## config.mk

```make
export PLATFORM = ihp-sg13g2
export DESIGN_NAME = control_sequencer_flat
export DESIGN_NICKNAME = d
export VERILOG_FILES = /design/src/rtl/cpu_ctrl_pkg.sv /design/src/rtl/control_sequencer_if.sv /design/src/rtl/control_sequencer_decode.sv /design/src/rtl/control_sequencer.sv /design/src/flat_wrapper.sv
export SDC_FILE = /design/constraint.sdc
export NUM_CORES = 1
export LEC_CHECK = 0
export CORE_AREA = 18 18 81 84
export CTS_CLUSTER_DIAMETER = 80
export DETAILED_ROUTE_END_ITERATION = 7
export DIE_AREA = 0 0 99 102
export DONT_BUFFER_PORTS = 1
export GPL_TIMING_DRIVEN = 0
export SLEW_MARGIN = 0
export SYNTH_ARGS = -nofsm -noshare
export SYNTH_HDL_FRONTEND = slang
export SYNTH_SLANG_ARGS = --single-unit
export TNS_END_PERCENT = 50
```

## constraint.sdc

```tcl
create_clock -name clk -period 2.3 [get_ports clk]
set_input_delay 0.46 -clock clk [delete_from_list [all_inputs] [get_ports clk]]
set_output_delay 0.46 -clock clk [all_outputs]
set_load 0.05 [all_outputs]
```

## src/rtl/cpu_ctrl_pkg.sv

```systemverilog
// rtl/cpu_ctrl_pkg.sv - shared opcodes, instruction classes, sequencer states and IR field positions
package cpu_ctrl_pkg;
  localparam int OPC_MSB = 31;
  localparam int OPC_LSB = 27;
  localparam int RA_MSB  = 26;
  localparam int RA_LSB  = 23;
  localparam int RB_MSB  = 22;
  localparam int RB_LSB  = 19;
  localparam int RC_MSB  = 18;
  localparam int RC_LSB  = 15;

  localparam logic [4:0] OP_ADD  = 5'b00011;
  localparam logic [4:0] OP_SUB  = 5'b00100;
  localparam logic [4:0] OP_SHR  = 5'b00101;
  localparam logic [4:0] OP_SHRA = 5'b00110;
  localparam logic [4:0] OP_SHL  = 5'b00111;
  localparam logic [4:0] OP_ROR  = 5'b01000;
  localparam logic [4:0] OP_ROL  = 5'b01001;
  localparam logic [4:0] OP_AND  = 5'b01010;
  localparam logic [4:0] OP_OR   = 5'b01011;
  localparam logic [4:0] OP_MUL  = 5'b01111;
  localparam logic [4:0] OP_DIV  = 5'b10000;
  localparam logic [4:0] OP_NOP  = 5'b11010;
  localparam logic [4:0] OP_HALT = 5'b11011;

  typedef enum logic [2:0] {
    CLS_ALU,
    CLS_MULDIV,
    CLS_NOP,
    CLS_HALT,
    CLS_ILLEGAL
  } op_class_e;

  typedef enum logic [3:0] {
    RESET_S = 4'd0,
    T0      = 4'd1,
    T1      = 4'd2,
    T2      = 4'd3,
    T3      = 4'd4,
    T4      = 4'd5,
    T5      = 4'd6,
    T6      = 4'd7,
    HALT_S  = 4'd8
  } state_e;
endpackage

```

## src/rtl/control_sequencer_if.sv

```systemverilog
// rtl/control_sequencer_if.sv - instruction input and datapath control strobes of the sequencer
interface control_sequencer_if;
  logic [31:0] ir;
  logic        stop;
  logic        PCout, PCin, IncPC;
  logic        MARin, MDRin, MDRout, Read;
  logic        IRin, Yin, Zin;
  logic        Zlowout, Zhighout, HIin, LOin;
  logic        Gra, Grb, Grc, Rin, Rout;
  logic [4:0]  operation;
  logic        run;
  logic        illegal;

  modport master (
    input  ir, stop,
    output PCout, PCin, IncPC, MARin, MDRin, MDRout, Read, IRin, Yin, Zin,
           Zlowout, Zhighout, HIin, LOin, Gra, Grb, Grc, Rin, Rout,
           operation, run, illegal
  );

  modport slave (
    output ir, stop,
    input  PCout, PCin, IncPC, MARin, MDRin, MDRout, Read, IRin, Yin, Zin,
           Zlowout, Zhighout, HIin, LOin, Gra, Grb, Grc, Rin, Rout,
           operation, run, illegal
  );
endinterface

```

## src/rtl/control_sequencer_decode.sv

```systemverilog
// rtl/control_sequencer_decode.sv - maps the opcode field to an instruction class
module op_class_decode
  import cpu_ctrl_pkg::*;
(
  input  logic [4:0] opcode,
  output op_class_e  op_class
);
  always_comb begin
    op_class = CLS_ILLEGAL;
    case (opcode)
      OP_ADD, OP_SUB, OP_SHR, OP_SHRA, OP_SHL,
      OP_ROR, OP_ROL, OP_AND, OP_OR:  op_class = CLS_ALU;
      OP_MUL, OP_DIV:                 op_class = CLS_MULDIV;
      OP_NOP:                         op_class = CLS_NOP;
      OP_HALT:                        op_class = CLS_HALT;
      default:                        op_class = CLS_ILLEGAL;
    endcase
  end
endmodule

```

## src/rtl/control_sequencer.sv

```systemverilog
// rtl/control_sequencer.sv - hardwired fetch/execute control sequencer with Moore strobes
module control_sequencer
  import cpu_ctrl_pkg::*;
(
  input  logic               clk,
  input  logic               clr,
  control_sequencer_if.master bus
);
  state_e    state, state_next, after_exec;
  op_class_e op_class;
  logic [4:0] opcode;
  logic      illegal_q;

  assign opcode = bus.ir[OPC_MSB:OPC_LSB];

  op_class_decode u_decode (
    .opcode   (opcode),
    .op_class (op_class)
  );

  // stop only matters on the final execute step of each class
  assign after_exec = bus.stop ? HALT_S : T0;

  always_ff @(posedge clk or negedge clr) begin
    if (!clr) begin
      state     <= RESET_S;
      illegal_q <= 1'b0;
    end else begin
      state <= state_next;
      if (state == T3 && op_class == CLS_ILLEGAL)
        illegal_q <= 1'b1;
    end
  end

  always_comb begin
    state_next    = state;
    bus.PCout     = 1'b0;
    bus.PCin      = 1'b0;
    bus.IncPC     = 1'b0;
    bus.MARin     = 1'b0;
    bus.MDRin     = 1'b0;
    bus.MDRout    = 1'b0;
    bus.Read      = 1'b0;
    bus.IRin      = 1'b0;
    bus.Yin       = 1'b0;
    bus.Zin       = 1'b0;
    bus.Zlowout   = 1'b0;
    bus.Zhighout  = 1'b0;
    bus.HIin      = 1'b0;
    bus.LOin      = 1'b0;
    bus.Gra       = 1'b0;
    bus.Grb       = 1'b0;
    bus.Grc       = 1'b0;
    bus.Rin       = 1'b0;
    bus.Rout      = 1'b0;
    bus.operation = 5'b00000;
    bus.run       = (state != RESET_S) && (state != HALT_S);
    bus.illegal   = illegal_q;

    case (state)
      RESET_S: state_next = T0;
      T0: begin
        bus.PCout = 1'b1; bus.MARin = 1'b1; bus.IncPC = 1'b1; bus.Zin = 1'b1;
        state_next = T1;
      end
      T1: begin
        bus.Zlowout = 1'b1; bus.PCin = 1'b1; bus.Read = 1'b1; bus.MDRin = 1'b1;
        state_next = T2;
      end
      T2: begin
        bus.MDRout = 1'b1; bus.IRin = 1'b1;
        state_next = T3;
      end
      T3: begin
        case (op_class)
          CLS_ALU: begin
            bus.Grb = 1'b1; bus.Rout = 1'b1; bus.Yin = 1'b1;
            state_next = T4;
          end
          CLS_MULDIV: begin
            bus.Gra = 1'b1; bus.Rout = 1'b1; bus.Yin = 1'b1;
            state_next = T4;
          end
          CLS_HALT: state_next = HALT_S;
          default:  state_next = after_exec;
        endcase
      end
      T4: begin
        bus.Rout = 1'b1; bus.Zin = 1'b1; bus.operation = opcode;
        if (op_class == CLS_MULDIV) bus.Grb = 1'b1;
        else                        bus.Grc = 1'b1;
        state_next = T5;
      end
      T5: begin
        bus.Zlowout = 1'b1;
        if (op_class == CLS_MULDIV) begin
          bus.LOin   = 1'b1;
          state_next = T6;
        end else begin
          bus.Gra = 1'b1; bus.Rin = 1'b1;
          state_next = after_exec;
        end
      end
      T6: begin
        bus.Zhighout = 1'b1; bus.HIin = 1'b1;
        state_next = after_exec;
      end
      HALT_S:  state_next = HALT_S;
      default: state_next = RESET_S;
    endcase
  end
endmodule

```

## src/flat_wrapper.sv

```systemverilog
// flat-port wrapper written by rule: the top's interface ports become plain ports
module control_sequencer_flat import cpu_ctrl_pkg::*;
  (clk, clr, bus_ir, bus_stop, bus_PCout, bus_PCin, bus_IncPC, bus_MARin, bus_MDRin, bus_MDRout, bus_Read, bus_IRin, bus_Yin, bus_Zin, bus_Zlowout, bus_Zhighout, bus_HIin, bus_LOin, bus_Gra, bus_Grb, bus_Grc, bus_Rin, bus_Rout, bus_operation, bus_run, bus_illegal);
  control_sequencer_if bus_i ();
  input  logic clk;
  input  logic clr;
  input wire logic [$bits(bus_i.ir)-1:0] bus_ir;
  input wire logic [$bits(bus_i.stop)-1:0] bus_stop;
  output wire logic [$bits(bus_i.PCout)-1:0] bus_PCout;
  output wire logic [$bits(bus_i.PCin)-1:0] bus_PCin;
  output wire logic [$bits(bus_i.IncPC)-1:0] bus_IncPC;
  output wire logic [$bits(bus_i.MARin)-1:0] bus_MARin;
  output wire logic [$bits(bus_i.MDRin)-1:0] bus_MDRin;
  output wire logic [$bits(bus_i.MDRout)-1:0] bus_MDRout;
  output wire logic [$bits(bus_i.Read)-1:0] bus_Read;
  output wire logic [$bits(bus_i.IRin)-1:0] bus_IRin;
  output wire logic [$bits(bus_i.Yin)-1:0] bus_Yin;
  output wire logic [$bits(bus_i.Zin)-1:0] bus_Zin;
  output wire logic [$bits(bus_i.Zlowout)-1:0] bus_Zlowout;
  output wire logic [$bits(bus_i.Zhighout)-1:0] bus_Zhighout;
  output wire logic [$bits(bus_i.HIin)-1:0] bus_HIin;
  output wire logic [$bits(bus_i.LOin)-1:0] bus_LOin;
  output wire logic [$bits(bus_i.Gra)-1:0] bus_Gra;
  output wire logic [$bits(bus_i.Grb)-1:0] bus_Grb;
  output wire logic [$bits(bus_i.Grc)-1:0] bus_Grc;
  output wire logic [$bits(bus_i.Rin)-1:0] bus_Rin;
  output wire logic [$bits(bus_i.Rout)-1:0] bus_Rout;
  output wire logic [$bits(bus_i.operation)-1:0] bus_operation;
  output wire logic [$bits(bus_i.run)-1:0] bus_run;
  output wire logic [$bits(bus_i.illegal)-1:0] bus_illegal;
  assign bus_i.ir = bus_ir;
  assign bus_i.stop = bus_stop;
  assign bus_PCout = bus_i.PCout;
  assign bus_PCin = bus_i.PCin;
  assign bus_IncPC = bus_i.IncPC;
  assign bus_MARin = bus_i.MARin;
  assign bus_MDRin = bus_i.MDRin;
  assign bus_MDRout = bus_i.MDRout;
  assign bus_Read = bus_i.Read;
  assign bus_IRin = bus_i.IRin;
  assign bus_Yin = bus_i.Yin;
  assign bus_Zin = bus_i.Zin;
  assign bus_Zlowout = bus_i.Zlowout;
  assign bus_Zhighout = bus_i.Zhighout;
  assign bus_HIin = bus_i.HIin;
  assign bus_LOin = bus_i.LOin;
  assign bus_Gra = bus_i.Gra;
  assign bus_Grb = bus_i.Grb;
  assign bus_Grc = bus_i.Grc;
  assign bus_Rin = bus_i.Rin;
  assign bus_Rout = bus_i.Rout;
  assign bus_operation = bus_i.operation;
  assign bus_run = bus_i.run;
  assign bus_illegal = bus_i.illegal;
  control_sequencer u_core (.clk(clk), .clr(clr), .bus(bus_i));
endmodule
```

# Word level (Yosys, flattened, before mapping)
# Memories as Yosys holds them, arrays and structs flattened.
# Index checks and enable logic that the tools add are counted.
word_totals:
  reg_bits: 5
  mem_bits_ro: 96
  output_inout_bits: 26
  n_memories: 1
mem_list:
  columns: ["name", "words", "word_bits", "rd", "rd_ports_with_merged_regs", "write_ports", "line_no", "rtl"]
  rows:
  - ["(name not given)", 32, 3, 1, 0, 0, "control_sequencer_decode.sv:10", "case (opcode)"]
op_classes:
  n_eq_ne: 12
  n_mux: 22
  reduce_logical: 8
op_table:
  columns: ["op", "n"]
  rows:
  - ["one-hot mux 4 bit (9 select lines)", 1]
  - ["equality test 4 x 3 -> 1 bit (second input constant)", 4]
  - ["two-way mux 1 bit", 14]
  - ["equality test 4 x 2 -> 1 bit (second input constant)", 2]
  - ["two-way mux 4 bit", 2]
  - ["one-hot mux 4 bit (2 select lines)", 1]
  - ["one-hot mux 1 bit (2 select lines)", 3]
  - ["OR reduction 2 bit", 3]
  - ["two-way mux 5 bit", 1]
  - ["equality test 4 x 1 -> 1 bit (second input constant)", 1]
  - ["equality test 4 bit (second input constant)", 1]
  - ["logical NOT 4 bit", 1]
  - ["!= test 4 bit (second input constant)", 1]
  - ["nonzero test 4 bit", 1]
  - ["equality test 3 x 1 -> 1 bit (second input constant)", 1]
  - ["equality test 3 x 2 -> 1 bit (second input constant)", 1]
  - ["equality test 3 bit (second input constant)", 1]
  - ["logical NOT 3 bit", 1]
  - ["logical AND 1 bit", 2]

# Longest topological paths before layout
# Gate-level depths: netlist (run 1).
# An unclocked memory read counts as a cell.
logic_depth:
  word_depth: 5
  mapped_depth: 6
  ltp_nobuf: 5

# Modules after synthesis
# A second synthesis (run 1) with hierarchy kept.
unflattened:
  cells_unflattened: 81
  hier_area_um2: 952.6
modules_own_cells:
  columns: ["mod", "n_inst", "cells_each", "area_each_um2"]
  rows:
  - ["control_sequencer", 1, 67, 798.3]
  - ["op_class_decode", 1, 14, 154.2]

# Worst setup path after synthesis (run 1)
# Ideal clock, no wire load.
synth_timing:
  kind: "in2out"
  from: "in bus_ir[28]"
  to: "out bus_Gra"
  arrival_ns: 1.520
  required_ns: 1.840
  setup_slack_ns: 0.320
  path_stages: 4
  n_path_buf: 0
  path_cell_list: "nand2b_2 nor3_2 nor3_1 or2_1"
synth_between:
  elab_chain_cells: 4
  elab_cells_between_ends: 5
  classes_between: "1 x eq/ne; 3 x mux; 1 x memory"
synth_lines:
  columns: ["item", "line_no", "rtl"]
  rows:
  - ["start, declared", "flat_wrapper.sv:7", "input wire logic [$bits(bus_i.ir)-1:0] bus_ir;"]
  - ["memory read (32 x 3 bit) *", null, null]
  - ["equality test 3 x 1 -> 1 bit *", "control_sequencer.sv:75, control_sequencer.sv:96", null]
  - ["two-way mux 1 bit (on tied branches)", "control_sequencer.sv:96, control_sequencer.sv:75", null]
  - ["one-hot mux 1 bit (2 select lines) *", "control_sequencer.sv:60", "case (state)"]
  - ["end, declared", "flat_wrapper.sv:23", "output wire logic [$bits(bus_i.Gra)-1:0] bus_Gra;"]
# Mark *: on every way between the ends. The rest lies on a longest branch, timed or not.

# Worst setup path after layout (run 1)
layout_timing:
  from: "reg u_core.state[1]"
  to: "out bus_PCout"
layout_between:
  elab_chain_cells: 2
layout_lines:
  columns: ["item", "line_no", "rtl"]
  rows:
  - ["start, declared", "control_sequencer.sv:9", "state_e state, state_next, after_exec;"]
  - ["start signal, assigned", "control_sequencer.sv:29", "state <= state_next;"]
  - ["equality test 4 x 1 -> 1 bit", null, null]
  - ["two-way mux 1 bit", null, null]
  - ["end, declared", "flat_wrapper.sv:9", "output wire logic [$bits(bus_i.PCout)-1:0] bus_PCout;"]
# No other way between the ends.

==> results of run 1 <==
==> flip-flops by register name (all words and copies together) (netlist names) <==
name,count
u_core.state,4
u_core.bus.illegal,1
==> worst register-to-register path, delay by kind of cell, from the launching register on <==
kind	cells	stage delay (ps)
simple gates	3	650
compound gates	1	160
flops	1	190
buf+inv	2	210
==> kinds of logic (layout without fill, tap and decap cells) <==
group,after synthesis,count (layout)
AOI/OAI and AO/OA,18,18
and+or+nand+nor,51,51
DFF,5,5
buffers and inverters,16,22
==> how the worst max path moves through the flow <==
| stage | endpoint | depth (start not counted) |
|---|---|---|
| 6_report | bus_PCout | 3 |
| 2_1_floorplan | bus_Gra | 4 |
| 5_1_grt | bus_PCout | 3 |
| 3_5_place_dp | bus_Gra | 4 |
| 3_3_place_gp | bus_Gra | 4 |
| 4_1_cts | bus_Gra | 6 |
==> synthesized netlist by cell type <==
| master | n |
|---|---|
| nor2_2 | 1 |
| buf_8 | 1 |
| a21oi_2 | 1 |
| and2_1 | 5 |
| nor3_2 | 2 |
| nor2b_1 | 2 |
| nand2b_1 | 6 |
| o21ai_1 | 5 |
| nor3_1 | 7 |
| buf_1 | 6 |
| a221oi_1 | 3 |
| nand2_1 | 7 |
| or3_1 | 1 |
| a21o_1 | 2 |
| dfrbpq_1 | 5 |
| a21oi_1 | 6 |
| a22oi_1 | 1 |
| or2_1 | 5 |
| inv_1 | 8 |
| and3_1 | 1 |
| nand3b_1 | 1 |
| buf_2 | 1 |
| nand2b_2 | 1 |
| nor2_1 | 12 |
==> power by group <==
part	total, mW	switching, mW	internal [mW]
sequential	0.210	0.0357	0.174
clock	0.0502	0.0231	0.0269
combinational	0.484	0.368	0.116
total	0.744	0.427	0.317
==> metal layers <==
metal   wire length (um)  vias to the layer above
Metal1                 -                      307
Metal2              1420                      271
Metal5                 0                        -
Metal4                37                        0
Metal3              1230                       11
==> metrics by stage <==
stage / std cells / util
2_1_floorplan: 90 / -
3_3_place_gp: 90 / 0.254
3_5_place_dp: 92 / 0.258
4_1_cts: 96 / 0.266
5_1_grt: 96 / 0.268
6_report: 96 / 0.268
==> cell usage in the layout (no fill, tap or decap) <==
cell type,instances
o21ai_1,5
and3_1,1
inv_1,9
nand2b_2,1
nor2b_1,2
and2_1,5
dfrbpq_1,5
a221oi_1,3
buf_2,4
or2_1,5
a21oi_1,6
a22oi_1,1
nor3_2,3
nor2_2,1
nor3_1,6
a21oi_2,1
nand3b_1,1
or3_1,1
buf_1,8
buf_8,1
nand2b_1,6
nor2_1,12
a21o_1,2
nand2_1,7
==> cell type report <==
type | count | area share
Sequential cell | 5 | 0.228
Inverter | 8 | 0.0405
Multi-Input combinational cell | 69 | 0.617
Timing Repair Buffer | 2 | 0.0135
Buffer | 8 | 0.0709
Clock buffer | 3 | 0.0253
Clock inverter | 1 | 0.00507
==> reports/metrics.cfg, run 1 <==
[status]
status = finished, final reports clean

[route]
routed_wl_um = 2680
firstDrtPassIters = 4
antenna_violating_nets_post_route = 0
drt_drc_violations_left = 0
dr_total_vias = 589
avgViaCountPerCell = 6.14
detailedRoute.firstIterationViolations = 68
wire_per_inst_um = 28.0

[floorplan]
die_area_sq_mm = 0.0101
floorplan.core_area_sq_mm = 0.00401
n_tap_cell = 0
std_cell_rows = 17
die_w_um = 99
die_h_um = 102
io_pins = 61
initial_utilization = 0.254

[setup_path]
reg2reg_depth = 6
worstReg2RegEnd = u_core.state[3]
count_of_buffering_cells_on_the_critical_path_with_inverters_included = 1
worst_setup_path_startpoint = u_core.state[1]
critPathTopFamily = simple AND/OR/NAND/NOR gates
critical_path.cell_chain = nand2b_1 > nor3_1 > buf_1
timing.critical_path.fanout_max = 7
critPathArrivalTime_ps = 1520
setup.worst_path.class = reg2out
worst_path_largest_cell_delay_ps = 630
crit_required_ps = 1840
startpoint_type = register
r2r_setup_slack_ps = 970
slowest_stage = nor3_1
endpoint_kind = output pin
crit-reg2reg-launch = u_core.state[2]

[layout]
layout-drive-gt1-share = 0.115
n_fill_cell = 293
nets = 132
fin_area_sq_mm = 0.00107
diodes = 0
layout-area-overhead-vs-synth_pct = 5.34
sequential_cell_area_sq_um = 245
multi_input_comb_area_sq_um = 662

[clocking]
clock_tree.buffer_depth = 2
number_of_h_tree_levels = 1
hold_buffers = 0
tritoncts = built
cts_repair_resize_count = 0
clkLatencyLatePin_ps = 140
clk_pin_slew_ps = 40
cts_post_setup_buffers_inserted = 0
cts_buffers = 3
cts.root.buffer_cell = buf_2
cts_sinks = 5

[yosys]
synth-seq-cells = 5
synth_compound_area_frac = 0.190
synth_comb_area_leader = simple AND/OR/NAND/NOR gates
synth_top_area_share = 0.240
synth-warning-count = 1
synthXorXnorAreaFrac = 0
synthesis.nets = 125
synthesis.instances = 90
synth_area_leader = dfrbpq_1
syn-cell-area_sq_mm = 0.00102
synthesis.area_per_instance_sq_um = 11.3
synth-simple-area-share = 0.452
post_synth_main_area_contributors = dfrbpq_1 24%, nor2_1 8.5%, nor3_1 6.2%
yosysUniqueCellTypes = 24
muxShareOfSynthArea = 0
synth.yosys.seq_area_share = 0.240

[grt]
overflow = 0
grt_pass1_wl_um = 4180
metal4_routing_resource_usage_after_global_routing = 0
busiest_layer = Metal2
globalRouteTotalUtil = 0.0380
grt.metal2_usage = 0.0997
antenna_found_initial = 0
largest_net_degree_at_the_start_of_global_routing = 10
grt.metal3_usage = 0.0565
first_global_vias = 600

[timing]
total_negative_slack_ps = 0
timing.final.ws_setup_ps = 321
part_of_the_cycle_the_worst_path_needs = 0.861
grt_setup_unrepaired = no
drv_fanout = 0
finClkSkew_ps = 2.92
slew-limit-headroom = 0.692
fmaxAchievable_mhz = 505
setup_viol = 0
report.final.slew_viol_count = 0
final.min_clock_period_ps = 1980
hold_slack_ps = 399
timing_hold_violations_final = 0
worst_slew_pin_slew_ps = 772

[placed_design]
buffers_added_on_ports = 0
hpwlAfterDp_um = 2280
pre_cts_ws_ps = 188
placedInstanceArea_sq_mm = 0.00103
place.gp.congestion = 0.500

[hold_path]
hold_end = u_core.state[3]
hold-path-cell-count = 3
min-delay-start = u_core.state[3]
path_class_of_the_lowest_slack_min_delay_path = reg2reg

[power]
power.leakage_nw = 185
power_density_mw_per_mm2 = 693
ir_worst_vdd_uv = 806
post_layout_power_mw = 0.744

[job]
max_cap_check_violation_count = 0

(Power assumes the default switching activity.)
==> inputs of run 2 (changes only) <==
clock period = 2.37 ns   (was 2.3 ns; I/O delays follow)
==> run 2 against run 1 <==
Sequential share of layout area rose by 0.15 points. Clock-buffer cell count stayed put. Sequential power fell by 3%. Power decreased by 3.0%. Cell count unchanged. Final area decreased by 0.67%. Hold slack hardly changed. Register-to-register slack worse by 220 ps. Critical path type unchanged. Largest power group unchanged.
==> reports/metrics.cfg, run 2 (synthesis results as in run 1) <==
[hold_path]
path_class_of_the_lowest_slack_min_delay_path = reg2reg
min-delay-start = u_core.state[3]

[layout]
nets = 132
largest_register_ff_count = 4
registers.top_by_ff_count = u_core.state
diodes = 0
layout-area-overhead-vs-synth_pct = 4.63
layout.cells.most_common_list = 12 x nor2_1, 9 x inv_1, 8 x buf_1
layout.cells.most_common = nor2_1
layout-drive-gt1-share = 0.104
fin_area_sq_mm = 0.00107

[grt]
largest_net_degree_at_the_start_of_global_routing = 10
globalRouteTotalUtil = 0.0380
first_global_vias = 600
antenna_found_initial = 0
grt_pass1_wl_um = 4180
overflow = 0

[timing]
worst_slew_pin_slew_ps = 817
grt_setup_unrepaired = no
final.min_clock_period_ps = 2280
slew-limit-headroom = 0.674
total_negative_slack_ps = 0
hold_slack_ps = 399
drv_fanout = 0
part_of_the_cycle_the_worst_path_needs = 0.963
report.final.slew_viol_count = 0
timing_hold_violations_final = 0
finClkSkew_ps = 3.03
setup_viol = 0
fmaxAchievable_mhz = 438
timing.final.ws_setup_ps = 87.2

[power]
power_density_mw_per_mm2 = 677
ir_worst_vdd_uv = 787
power.leakage_nw = 185

[floorplan]
die_area_sq_mm = 0.0101
floorplan.core_area_sq_mm = 0.00401
initial_utilization = 0.254
std_cell_rows = 17
die_w_um = 99
n_tap_cell = 0
io_pins = 61
die_h_um = 102

[placed_design]
placedInstanceArea_sq_mm = 0.00103
buffers_added_on_ports = 0
place.gp.congestion = 0.500
hpwlAfterDp_um = 2280
pre_cts_ws_ps = 230

[clocking]
hold_buffers = 0
cts_sinks = 5
cts.root.buffer_cell = buf_2
number_of_h_tree_levels = 1
cts_post_setup_buffers_inserted = 0
clk_pin_slew_ps = 40
cts_repair_resize_count = 0
tritoncts = built
cts_buffers = 3
clkLatencyLatePin_ps = 150
clock_tree.buffer_depth = 2

[route]
wire_per_inst_um = 28.1
dr_total_vias = 591
avgViaCountPerCell = 6.16
routed_wl_um = 2700
firstDrtPassIters = 4
detailedRoute.firstIterationViolations = 84
antenna_violating_nets_post_route = 0
drt_drc_violations_left = 0

[job]
max_cap_check_violation_count = 0

[status]
status = finished, final reports clean

[setup_path]
startpoint_type = register
crit-reg2reg-launch = u_core.state[2]
worst_setup_path_startpoint = u_core.state[2]
endpoint_kind = output pin
timing.critical_path.fanout_max = 8
setup.worst_path.class = reg2out
crit_required_ps = 1900
critPathArrivalTime_ps = 1810

## run 2: area by class of cell
cell class / count / area [sq um]
multi-input cells: 69 / 655
clock inverters: 1 / 5.44
flip-flops and latches: 5 / 245
plain buffers: 8 / 76.2
repair buffers: 2 / 14.5
clock buffers: 3 / 27.2
inverters: 8 / 43.5
fillers: 293 / 2940
## run 2: final timing paths
path	cells past startpoint	end	slack (ps)
setup / recovery	6	bus_Gra	90
hold / removal	3	u_core.state[3]	400
setup reg to reg	7	u_core.state[3]	750
hold reg to reg	3	u_core.state[3]	400
max in group asynchronous	0	u_core.state[0]	1930
min in group asynchronous	0	u_core.state[2]	420
## run 2: power breakdown
group	total, mW	switching [mW]	internal, mW
registers	0.204	0.0346	0.169
clock network	0.0491	0.0228	0.0261
logic	0.469	0.357	0.112
## run 2: worst max-delay path, stage by stage, from the launching register on
cell      delay (ps)
dfrbpq_1         190
buf_8             70
buf_1            140
nor2b_1          150
nand2_1           90
nor3_1           630
or2_1            380
## run 2: routing by layer
metal	global-route usage	up-vias	wire, um
Metal2	0.0997	272	1430
Metal5	0	-	0
Metal4	0	0	24
Metal1	-	308	-
Metal3	0.0565	11	1240
## run 2: metrics by stage
step                       util  total power, mW  std cells
after detailed placement  0.258            0.675         92
after global routing      0.266            0.766         96
after floorplan               -            0.612         90
final                     0.266            0.722         96
after global placement    0.254            0.667         90
after CTS                 0.266            0.726         96
